===== config.mk =====
export PLATFORM = asap7
export DESIGN_NAME = alu_operand_stage
export DESIGN_NICKNAME = d
export VERILOG_FILES = /design/src/rtl/alu_pkg.sv /design/src/rtl/alu_scoreboard.sv /design/src/rtl/alu_operand_stage.sv
export SDC_FILE = /design/constraint.sdc
export NUM_CORES = 2
export LEC_CHECK = 0
export BUFFER_PORTS_ARGS = -buffer_cell BUFx2_ASAP7_75t_R
export CORE_AREA = 1 1 34.9 35.1
export CORNER = BC
export CTS_CLUSTER_SIZE = 40
export DETAILED_ROUTE_END_ITERATION = 10
export DIE_AREA = 0 0 35.9 36.1
export SLEW_MARGIN = 15
export SYNTH_ARGS = -nofsm -noshare
export SYNTH_HDL_FRONTEND = slang
export SYNTH_SLANG_ARGS = --single-unit
export TNS_END_PERCENT = 50

===== constraint.sdc =====
# times in ps, capacitances in fF
create_clock -name clk -period 330 [get_ports clk]
set_clock_uncertainty 20 [all_clocks]
set_input_delay 16.5 -clock clk [delete_from_list [all_inputs] [get_ports clk]]
set_output_delay 16.5 -clock clk [all_outputs]
set_load 2 [all_outputs]

===== src/rtl/alu_pkg.sv =====
// Shared encodings, instruction field positions and legality check for the ALU operand stage.
// Optional feature macro used by the stage: ALU_OPERAND_BYPASS_EN.
package alu_pkg;

    typedef enum logic [3:0] {
        OP_ADD = 4'd0,
        OP_SUB = 4'd1,
        OP_MUL = 4'd2,
        OP_OR  = 4'd3,
        OP_AND = 4'd4,
        OP_XOR = 4'd5
    } alu_op_e;

    typedef enum logic [2:0] {
        SH_NONE = 3'd0,
        SH_SHR  = 3'd1,
        SH_SHL  = 3'd2,
        SH_ROR  = 3'd3
    } alu_shift_e;

    localparam int OP_MSB      = 27;
    localparam int OP_LSB      = 24;
    localparam int RD_MSB      = 23;
    localparam int RD_LSB      = 20;
    localparam int RS1_MSB     = 19;
    localparam int RS1_LSB     = 16;
    localparam int RS2_MSB     = 15;
    localparam int RS2_LSB     = 12;
    localparam int IMM_MSB     = 11;
    localparam int IMM_LSB     = 4;
    localparam int IMM_SEL_BIT = 3;
    localparam int SH_MSB      = 2;
    localparam int SH_LSB      = 0;

    localparam logic [3:0] OP_LAST = OP_XOR;
    localparam logic [2:0] SH_LAST = SH_ROR;

    function automatic logic is_legal(input logic [31:0] instr);
        logic [3:0] op;
        logic [2:0] sh;
        op = instr[OP_MSB:OP_LSB];
        sh = instr[SH_MSB:SH_LSB];
        return (op <= OP_LAST) && (sh <= SH_LAST);
    endfunction

endpackage


===== src/rtl/alu_scoreboard.sv =====
// Per-register pending bits and the issue hazard check for the ALU operand stage.
// With ALU_OPERAND_BYPASS_EN a register being written back this cycle no longer blocks issue.
module alu_scoreboard
    import alu_pkg::*;
#(
    parameter int NREGS = 16
) (
    input  logic       clk,
    input  logic       rst,
    input  logic       chk_valid,
    input  logic [3:0] rs1,
    input  logic [3:0] rs2,
    input  logic [3:0] rd,
    input  logic       imm_sel,
    input  logic       set_en,
    input  logic       wb_en,
    input  logic [3:0] wb_addr,
    output logic       hazard
);

    localparam int AW = $clog2(NREGS);

    logic [NREGS-1:0] pend_q;
    logic [NREGS-1:0] pend_d;
    logic [NREGS-1:0] clr_s;
    logic [NREGS-1:0] set_s;
    logic [NREGS-1:0] busy_s;

    // Pending update: the set is applied after the clear so a new issue to the same rd wins.
    always_comb begin
        clr_s = {NREGS{1'b0}};
        set_s = {NREGS{1'b0}};
        if (wb_en) begin
            clr_s[wb_addr[AW-1:0]] = 1'b1;
        end else begin
            clr_s = {NREGS{1'b0}};
        end
        if (set_en && (rd != 4'd0)) begin
            set_s[rd[AW-1:0]] = 1'b1;
        end else begin
            set_s = {NREGS{1'b0}};
        end
        pend_d    = (pend_q & ~clr_s) | set_s;
        pend_d[0] = 1'b0;
    end

`ifdef ALU_OPERAND_BYPASS_EN
    assign busy_s = pend_q & ~clr_s;
`else
    assign busy_s = pend_q;
`endif

    assign hazard = chk_valid & (busy_s[rs1[AW-1:0]]
                               | (~imm_sel & busy_s[rs2[AW-1:0]])
                               | busy_s[rd[AW-1:0]]);

    // Pending-bit register.
    always_ff @(posedge clk) begin
        if (rst) begin
            pend_q <= {NREGS{1'b0}};
        end else begin
            pend_q <= pend_d;
        end
    end

endmodule


===== src/rtl/alu_operand_stage.sv =====
// Issue stage in front of the combinational ALU: decode, register-file read, RAW/WAW interlock.
// Define ALU_OPERAND_BYPASS_EN to forward writeback data and issue in the writeback cycle.
module alu_operand_stage
    import alu_pkg::*;
#(
    parameter int NREGS = 16,
    parameter int XLEN  = 32
) (
    input  logic            clk,
    input  logic            rst,
    input  logic            in_valid,
    output logic            in_ready,
    input  logic [31:0]     in_instr,
    output logic            out_valid,
    input  logic            out_ready,
    output logic [XLEN-1:0] alu_in1,
    output logic [XLEN-1:0] alu_in2,
    output logic [31:0]     alu_instr,
    output logic [3:0]      out_rd,
    input  logic            wb_en,
    input  logic [3:0]      wb_addr,
    input  logic [XLEN-1:0] wb_data,
    output logic            err_illegal
);

    localparam int AW = $clog2(NREGS);

    logic [XLEN-1:0] regs_q [NREGS];
    logic [XLEN-1:0] regs_d [NREGS];

    logic [3:0]      rd_s;
    logic [3:0]      rs1_s;
    logic [3:0]      rs2_s;
    logic [7:0]      imm8_s;
    logic            imm_sel_s;
    logic            legal_s;
    logic            hazard_s;
    logic            accept_s;
    logic            issue_s;
    logic            fwd_a_s;
    logic            fwd_b_s;
    logic [XLEN-1:0] op_a_s;
    logic [XLEN-1:0] op_b_s;

    logic            out_valid_q, out_valid_d;
    logic [XLEN-1:0] alu_in1_q, alu_in1_d;
    logic [XLEN-1:0] alu_in2_q, alu_in2_d;
    logic [31:0]     alu_instr_q, alu_instr_d;
    logic [3:0]      out_rd_q, out_rd_d;
    logic            err_q, err_d;

    assign rd_s      = in_instr[RD_MSB:RD_LSB];
    assign rs1_s     = in_instr[RS1_MSB:RS1_LSB];
    assign rs2_s     = in_instr[RS2_MSB:RS2_LSB];
    assign imm8_s    = in_instr[IMM_MSB:IMM_LSB];
    assign imm_sel_s = in_instr[IMM_SEL_BIT];
    assign legal_s   = is_legal(in_instr);

    alu_scoreboard #(
        .NREGS (NREGS)
    ) u_scoreboard (
        .clk       (clk),
        .rst       (rst),
        .chk_valid (in_valid & legal_s),
        .rs1       (rs1_s),
        .rs2       (rs2_s),
        .rd        (rd_s),
        .imm_sel   (imm_sel_s),
        .set_en    (issue_s),
        .wb_en     (wb_en),
        .wb_addr   (wb_addr),
        .hazard    (hazard_s)
    );

    // Illegal words are accepted under the same output-slot rule but never issue.
    assign in_ready = ~hazard_s & (~out_valid_q | out_ready);
    assign accept_s = in_valid & in_ready;
    assign issue_s  = accept_s & legal_s;

`ifdef ALU_OPERAND_BYPASS_EN
    assign fwd_a_s = wb_en & (wb_addr == rs1_s);
    assign fwd_b_s = wb_en & (wb_addr == rs2_s);
`else
    assign fwd_a_s = 1'b0;
    assign fwd_b_s = 1'b0;
`endif

    // Operand read: R0 is hard zero, operand B may be the zero-extended immediate.
    always_comb begin
        op_a_s = {XLEN{1'b0}};
        op_b_s = {XLEN{1'b0}};
        if (rs1_s == 4'd0) begin
            op_a_s = {XLEN{1'b0}};
        end else if (fwd_a_s) begin
            op_a_s = wb_data;
        end else begin
            op_a_s = regs_q[rs1_s[AW-1:0]];
        end
        if (imm_sel_s) begin
            op_b_s = {{(XLEN-8){1'b0}}, imm8_s};
        end else if (rs2_s == 4'd0) begin
            op_b_s = {XLEN{1'b0}};
        end else if (fwd_b_s) begin
            op_b_s = wb_data;
        end else begin
            op_b_s = regs_q[rs2_s[AW-1:0]];
        end
    end

    // Register-file next state: writeback lands at the clock edge, R0 never changes.
    always_comb begin
        regs_d = regs_q;
        if (wb_en && (wb_addr != 4'd0)) begin
            regs_d[wb_addr[AW-1:0]] = wb_data;
        end else begin
            regs_d[0] = {XLEN{1'b0}};
        end
    end

    // Output slot: load on issue, hold while stalled, empty after a consume.
    always_comb begin
        out_valid_d = out_valid_q;
        alu_in1_d   = alu_in1_q;
        alu_in2_d   = alu_in2_q;
        alu_instr_d = alu_instr_q;
        out_rd_d    = out_rd_q;
        err_d       = err_q;
        if (issue_s) begin
            out_valid_d = 1'b1;
            alu_in1_d   = op_a_s;
            alu_in2_d   = op_b_s;
            alu_instr_d = in_instr;
            out_rd_d    = rd_s;
        end else if (out_ready) begin
            out_valid_d = 1'b0;
        end else begin
            out_valid_d = out_valid_q;
        end
        if (accept_s && !legal_s) begin
            err_d = 1'b1;
        end else begin
            err_d = err_q;
        end
    end

    // State registers.
    always_ff @(posedge clk) begin
        if (rst) begin
            out_valid_q <= 1'b0;
            alu_in1_q   <= {XLEN{1'b0}};
            alu_in2_q   <= {XLEN{1'b0}};
            alu_instr_q <= 32'd0;
            out_rd_q    <= 4'd0;
            err_q       <= 1'b0;
            for (int i = 0; i < NREGS; i++) begin
                regs_q[i] <= {XLEN{1'b0}};
            end
        end else begin
            out_valid_q <= out_valid_d;
            alu_in1_q   <= alu_in1_d;
            alu_in2_q   <= alu_in2_d;
            alu_instr_q <= alu_instr_d;
            out_rd_q    <= out_rd_d;
            err_q       <= err_d;
            regs_q      <= regs_d;
        end
    end

    assign out_valid   = out_valid_q;
    assign alu_in1     = alu_in1_q;
    assign alu_in2     = alu_in2_q;
    assign alu_instr   = alu_instr_q;
    assign out_rd      = out_rd_q;
    assign err_illegal = err_q;

endmodule


===== asap7_excerpts/config.mk =====
# From asap7/config.mk (excerpt)
# A value set with ?= is a default, which the design's own settings replace.
export DONT_USE_CELLS          = *x1p*_ASAP7* *xp*_ASAP7*
export DONT_USE_CELLS          += SDF* ICG*
export MIN_ROUTING_LAYER       ?= M2
export MIN_CLK_ROUTING_LAYER   ?= M4
export MAX_ROUTING_LAYER       ?= M7

===== asap7_excerpts/tech.lef =====
# From asap7/lef/asap7_tech_1x_201209.lef (excerpt)
LAYER M1
  TYPE ROUTING ;
  DIRECTION VERTICAL ;
  PITCH 0.036 ;
  WIDTH 0.018 ;
END M1
LAYER M2
  TYPE ROUTING ;
  DIRECTION HORIZONTAL ;
  WIDTH 0.018 ;
  PITCH 0.045 0.036 ;
END M2
LAYER M3
  TYPE ROUTING ;
  DIRECTION VERTICAL ;
  PITCH 0.036 ;
  WIDTH 0.018 ;
END M3
LAYER M4
  TYPE ROUTING ;
  DIRECTION HORIZONTAL ;
  PITCH 0.048 ;
  WIDTH 0.024 ;
END M4
LAYER M5
  TYPE ROUTING ;
  DIRECTION VERTICAL ;
  PITCH 0.048 ;
  WIDTH 0.024 ;
END M5
LAYER M6
  TYPE ROUTING ;
  DIRECTION HORIZONTAL ;
  PITCH 0.064 ;
  WIDTH 0.032 ;
END M6
LAYER M7
  TYPE ROUTING ;
  DIRECTION VERTICAL ;
  PITCH 0.064 ;
  WIDTH 0.032 ;
  TYPE ROUTING ;
  DIRECTION VERTICAL ;
END M7
# From asap7/lef/asap7sc7p5t_28_R_1x_220121a.lef (excerpt)
SITE asap7sc7p5t
  CLASS CORE ;
  SIZE 0.054 BY 0.270 ;
END asap7sc7p5t

===== asap7_excerpts/setRC.tcl =====
# From asap7/setRC.tcl (excerpt)
# kohm/um and fF/um, for estimates until the routed wires are extracted.
set_layer_rc -layer M2 -resistance 4.62311E-02 -capacitance 1.84542E-01
set_layer_rc -layer M3 -resistance 3.63251E-02 -capacitance 1.53955E-01
set_layer_rc -layer M4 -resistance 2.03083E-02 -capacitance 1.89434E-01
set_layer_rc -layer M5 -resistance 1.93005E-02 -capacitance 1.71593E-01
set_layer_rc -layer M6 -resistance 1.18619E-02 -capacitance 1.76146E-01
set_layer_rc -layer M7 -resistance 1.25311E-02 -capacitance 1.47030E-01
set_wire_rc -signal -resistance 3.23151E-02 -capacitance 1.73323E-01
set_wire_rc -clock -resistance 5.13971E-02 -capacitance 1.44549E-01

===== asap7_excerpts/cells.lib =====
/* Parts of the Liberty data used for synthesis and timing (excerpt, values as in the source). It
   holds, for a selection of cell families, the type with the most total area after synthesis. Some
   cells of the worst setup path after layout are included. Delay tables are given for some arcs of
   that path, cut to the rows and columns near its slews and loads. Of an arc's conditions, only
   those that set its delay on the path are kept. All files have the units and conditions of the
   first. Everything else is left out. */
/* asap7/lib/NLDM/asap7sc7p5t_INVBUF_RVT_FF_nldm_220122.lib.gz */
library (asap7sc7p5t_INVBUF_RVT_FF_nldm_211120) {
  delay_model : table_lookup;
  capacitive_load_unit (1,ff);
  leakage_power_unit : "1pW";
  time_unit : "1ps";
  voltage_unit : "1V";
  nom_temperature : 0;
  nom_voltage : 0.77;
  operating_conditions (PVT_0P77V_0C) {
    process : 1;
    temperature : 0;
    voltage : 0.77;
  }
  lu_table_template (delay_template_7x7_x1) {
    variable_1 : input_net_transition;
    variable_2 : total_output_net_capacitance;
  }
  cell (BUFx2_ASAP7_75t_R) {
    area : 0.0729;
    pin (Y) {
      direction : output;
      function : "A";
      timing () {
        related_pin : "A";
        timing_sense : positive_unate;
        timing_type : combinational;
        cell_fall (delay_template_7x7_x1) {
          index_1 ("5, 10, 20, 40");
          index_2 ("1.44, 2.88");
          values ( \
            "13.3951, 15.6055", \
            "15.033, 17.2451", \
            "18.1586, 20.3794", \
            "22.9131, 25.2633" \
          );
        }
      }
    }
    pin (A) {
      direction : input;
      capacitance : 0.577042;
    }
  }
}
/* asap7/lib/NLDM/asap7sc7p5t_OA_RVT_FF_nldm_211120.lib.gz */
library (asap7sc7p5t_OA_RVT_FF_nldm_211120) {
  lu_table_template (delay_template_7x7_x1) {
    variable_1 : input_net_transition;
    variable_2 : total_output_net_capacitance;
  }
  cell (OA211x2_ASAP7_75t_R) {
    area : 0.11664;
    leakage_power () {
      value : 109.87;
    }
    pin (Y) {
      direction : output;
      function : "(A1 * B * C) + (A2 * B * C)";
      timing () {
        related_pin : "B";
        timing_sense : positive_unate;
        timing_type : combinational;
        when : "(A1 * A2 * C)";
        cell_fall (delay_template_7x7_x1) {
          index_1 ("5, 10, 20");
          index_2 ("1.44, 2.88");
          values ( \
            "25.5709, 28.4498", \
            "27.1545, 30.0301", \
            "30.2822, 33.1619" \
          );
        }
      }
    }
    pin (A1) {
      direction : input;
      capacitance : 0.541166;
    }
    pin (A2) {
      direction : input;
      capacitance : 0.570419;
    }
    pin (B) {
      direction : input;
      capacitance : 0.437017;
    }
    pin (C) {
      direction : input;
      capacitance : 0.447261;
    }
  }
}
/* asap7/lib/NLDM/asap7sc7p5t_SIMPLE_RVT_FF_nldm_211120.lib.gz */
library (asap7sc7p5t_SIMPLE_RVT_FF_nldm_250407) {
  lu_table_template (delay_template_7x7) {
    variable_1 : input_net_transition;
    variable_2 : total_output_net_capacitance;
  }
  cell (NAND2x1_ASAP7_75t_R) {
    area : 0.08748;
    cell_leakage_power : 73.0228;
    leakage_power () {
      value : 73.0228;
    }
    pin (Y) {
      direction : output;
      function : "(!A) + (!B)";
    }
    pin (A) {
      direction : input;
      capacitance : 1.07898;
    }
    pin (B) {
      direction : input;
      capacitance : 1.08055;
    }
  }
  cell (OR4x2_ASAP7_75t_R) {
    area : 0.11664;
    pin (Y) {
      direction : output;
      function : "(A) + (B) + (C) + (D)";
      timing () {
        related_pin : "A";
        timing_sense : positive_unate;
        timing_type : combinational;
        cell_fall (delay_template_7x7) {
          index_1 ("10, 20, 40");
          index_2 ("2.88, 5.76");
          values ( \
            "32.2239, 37.4677", \
            "34.8224, 40.0703", \
            "40.4556, 45.665" \
          );
        }
      }
    }
    pin (A) {
      direction : input;
      capacitance : 0.656953;
    }
    pin (B) {
      direction : input;
      capacitance : 0.61397;
    }
    pin (C) {
      direction : input;
      capacitance : 0.611683;
    }
    pin (D) {
      direction : input;
      capacitance : 0.629715;
    }
  }
}
/* asap7/lib/NLDM/asap7sc7p5t_SEQ_RVT_FF_nldm_220123.lib */
library (asap7sc7p5t_SEQ_RVT_FF_nldm_220123) {
  lu_table_template (delay_template_7x7) {
    variable_1 : input_net_transition;
    variable_2 : total_output_net_capacitance;
  }
  cell (DFFHQNx1_ASAP7_75t_R) {
    area : 0.2916;
    leakage_power () {
      value : 150.698;
    }
    pin (QN) {
      direction : output;
      function : "IQN";
      timing () {
        related_pin : "CLK";
        timing_sense : non_unate;
        timing_type : rising_edge;
        cell_rise (delay_template_7x7) {
          index_1 ("10, 20");
          index_2 ("1.44, 2.88");
          values ( \
            "38.6193, 44.0722", \
            "41.225, 46.6707" \
          );
        }
      }
    }
    pin (CLK) {
      direction : input;
      capacitance : 0.52201;
    }
    pin (D) {
      direction : input;
      capacitance : 0.62135;
    }
    ff (IQN,IQNN) {
      clocked_on : "CLK";
      next_state : "!D";
    }
  }
}

# == The excerpt's cells in the synthesized netlist ==
# synth_cells_by_type
cell_type,count,total_area_um2
DFFHQNx1,625,182.250
OA211x2,945,110.225
NAND2x1,627,54.850
BUFx2,459,33.461
OR4x2,1,0.117
other types (26),1687,132.999
all cells,4344,513.901

# == Worst setup path after layout, arc by arc ==
# Extracted parasitics: loads include the wires, and delays are computed at the effective capacitance, not at the whole load.
# layout_launch
kind,register -> register
launch_clock_arrival_ps,74.3
# layout_arcs
cell_type,arc,edges,wire_delay_in_ps,input_slew_ps,fanout,load_fF,cell_delay_ps
DFFHQNx1,CLK to QN,rise to rise,0.0,14.1,2,2.09,42.1
BUFx3,A to Y,rise to rise,0.1,21.5,3,3.21,18.0
NAND2x1,A to Y,rise to fall,0.3,10.1,1,0.52,6.1
OA211x2,B to Y,fall to fall,0.0,11.9,1,0.64,26.1
OA211x2,A2 to Y,fall to fall,0.0,9.2,1,0.72,21.9
OR4x1,B to Y,fall to fall,0.1,9.3,2,1.41,27.3
OR4x2,A to Y,fall to fall,0.1,13.5,2,3.66,34.5
BUFx6f,A to Y,fall to fall,0.2,18.4,15,18.02,21.8
BUFx4f,A to Y,fall to fall,1.8,21.4,12,9.77,21.9
OR3x1,C to Y,fall to fall,1.9,18.1,1,0.69,21.9
BUFx2,A to Y,fall to fall,0.1,8.6,1,0.52,13.1
OA211x2,B to Y,fall to fall,0.0,4.7,1,0.66,23.9
BUFx2,A to Y,fall to fall,0.1,15.0,1,0.75,15.5
# layout_path_end
arrival_ps,373.0
required_ps,378.4
slack_ps,5.4

==> metrics.md <==
| Metric | Value |
|---|---|
| Clock-pin slew on the worst setup and hold paths | `16 ps` |
| Core area | `1152 um^2` |
| Reg2Reg Depth | `12` |
| Area delta synth->final | `8.199%` |
| Die boundary height | `36.10 um` |
| Die area | `1296 um^2` |
| Worst Setup End Kind | `flop` |
| Worst hold stages | `6` |
| Compound-cell area share of the yosys netlist | `0.3412` |
| Main synth FF type | `DFFHQNx1` |
| Largest net degree at the start of global routing | `around 120` |
| Total track usage | `0.1449` |
| Synth Instances | `4,344` |
| Leak | `386.2 nW` |
| Yosys reg bits | `625` |
| Gpl congestion | `0.5878` |
| Arr. time, crit path | `373 ps` |
| Adder-cell share of the synthesized area | `0` |
| Vias in the first global route | `approximately 36,000` |
| DR vias | `43,540` |
| DR vias/cell | `a little under 9` |
| Number of inserted diodes | `0` |
| CTS max path bufs | `3` |
| Worst endpoint required time | `378 ps` |
| Final setup TNS | `0 ps` |
| Worst slew margin | `0.2973` |
| Maxcap violations | `0` |
| Antenna Nets Post-Route | `0` |
| TritonCTS buffer count | `36` |
| Drt first-iter violations | `approximately 1,300` |
| First-pass GRT wire length | `23,000 um` |
| Area leader, netlist | `DFFHQNx1` |
| Syn_nets | `4,417` |
| Tmin final | `roughly 320 ps` |
| PnR Total Power | `about 6.4 mW` |
| IO Pins | `176` |
| Post-Place Cell Area | `516.6 um^2` |
| Fin area | `556.0 um^2` |
| H-tree levels | `2` |
| Rows | `126` |
| Seq/Total Area, Yosys | `0.3546` |
| Mapped Avg Cell Area | `0.1183 um^2` |
| Drt first pass iters | `6` |
| Die W | `35.90 um` |
| Max-slew violations | `0` |
| DRC violations left | `0` |
| Share of the synthesized area in the top cell type | `0.3546` |
| Period utilisation layout | `0.9836` |
| Most frequent cell after synthesis | `OA211x2` |
| Critical Path Source Type | `flop` |
| Worst vdd ir | `about 5.0 mV` |
| Endpoints failing setup | `0` |
| XOR/XNOR Fraction of Synth Area | `0` |
| Worst Tran Pin Value | `224.9 ps` |
| Nets | `4,627` |
| Total congestion overflow | `0` |
| WL per Instance | `3.327 um` |
| Initial core utilization | `0.4462` |
| Share of cells above drive strength 1 | `0.3940` |
| Max FO, Critical Path | `15` |
| Detailed Route WL | `roughly 16,000 um` |
| Hold Path Class | `in2reg` |
| Fin Hold WS | `about 7.7 ps` |
| Fin. Hold Viols | `0` |
| DP HPWL | `9638 um` |
| Crit Path Class | `reg2reg` |
| Filler cells | `6,058` |
| Worst-Skew Late Latency | `76 ps` |
| RSZ-0062 raised after global routing | `no` |
| CTS root buffer | `BUFx8` |
| Post-synth ARST share | `0` |
| Status | `completed` |
| Largest family of logic cells by synthesized area | `compound AO/OA/AOI/OAI gates` |
| Synth area leaders | `DFFHQNx1 (35%), OA211x2 (21%), NAND2x1 (11%)` |
| Distinct cell type count after synthesis | `31` |
| Buffers added on ports | `175` |
| CTS tree | `done` |
| Power Dens Cells | `11,560 nW/um^2` |
| Synth Warn # | `1` |
| Peak Freq | `3081 MHz` |
| Post-synth top cells | `OA211x2 (945), NAND2x1 (627), DFFHQNx1 (625), AO21x1 (496), INVx1 (489)` |
| Post-synthesis simple-gate area fraction | `0.1941` |
| Sink Count | `625` |
| Mapped Area | `513.9 um^2` |
-- repair_timing --
item,4_1_cts,5_1_grt
setup endpoints to repair,1,3
resized for setup,5,1
setup buffers,5,0
hold endpoints to repair,577,0
hold buffers,324,0
cloned,1,0
-- metrics by stage --
step | utilization | setup WS [ps] | instances
final | 0.4827 | 5.402 | 4895
after global routing | 0.4827 | 0.4733 | 4895
after CTS | 0.4827 | 5.512 | 4895
after detailed placement | 0.4485 | 8.956 | 4502
after global placement | 0.4485 | 9.542 | 4502
after floorplan | - | 55.81 | 4344
-- worst paths after layout --
path                               start             to  slack (ps)
setup / recovery  u_scoreboard.busy_s[6]  alu_instr[11]           5
hold / removal               wb_data[22]     regs_q[54]           8
setup reg to reg  u_scoreboard.busy_s[6]  alu_instr[11]           5
hold reg to reg              regs_q[494]    regs_q[494]          17
-- logic make-up (layout without fill, tap and decap cells) --
logic type	count (synthesis)	in the layout
buf+inv	964	1199
flops	625	625
simple gates	1133	1133
compound gates	1622	1622
-- layout make-up --
class,count,area (um^2),area share
inverters,490,21.51,0.03868
clock buffers,53,13.82,0.02486
flip-flops and latches,625,182.3,0.3278
well taps,316,9.215,0.01657
repair buffers,646,52.66,0.09471
clock inverters,10,1.064,0.001914
multi-input cells,2755,275.5,0.4955
-- state kept, by name, summed over array words and instances, names as in the netlist --
signal               count
alu_instr               32
u_scoreboard.busy_s     15
alu_in2                 32
err_illegal              1
out_valid                1
regs_q                 512
alu_in1                 32
-- layout by cell type (no fill, tap or decap), drive strengths merged --
cell type  count
OA211        945
BUF          699
NAND2        627
DFFHQN       625
INV          499
AO21         496
OR3          220
NOR2         136
OA21          73
AND3          65
AND2          46
AO221         43
AO32          28
OAI21         22
AND4          15
OR2           12
OR4            9
AO22           8
AOI21          2
AO222          2
OR5            2
OAI22          1
AOI221         1
AOI211         1
NAND3          1
CKINVDC        1
-- worst max-delay path, cell delays in order, from the launching register on --
cell and delay, ps:
DFFHQNx1 42, BUFx3 18, NAND2x1 6, OA211x2 26, OA211x2 22, OR4x1 27
OR4x2 34, BUFx6f 22, BUFx4f 22, OR3x1 22, BUFx2 13, OA211x2 24
BUFx2 16
-- routing by layer --
| layer | GRT usage | part of all wire | vias up | wire [um] |
|---|---|---|---|---|
| M7 | 0 | 0 | - | 0 |
| M5 | 0.01748 | 0.017 | 7 | 273 |
| M3 | 0.2842 | 0.46 | 3392 | 7572 |
| M2 | 0.3618 | 0.38 | 24340 | 6220 |
| M4 | 0.04272 | 0.14 | 229 | 2212 |
| M1 | - | - | 15580 | - |
| M6 | 0 | 0.00043 | 0 | 7 |
-- power by group --
| part | switching [mW] | leakage (nW) | internal, mW | total (mW) |
|---|---|---|---|---|
| registers | 0.0530 | 103 | 2.96 | 3.01 |
| logic | 0.614 | 269 | 0.526 | 1.14 |
| clock network | 1.09 | 14.2 | 1.18 | 2.28 |
| total | 1.76 | 386 | 4.67 | 6.43 |
(Power assumes the default switching activity.)
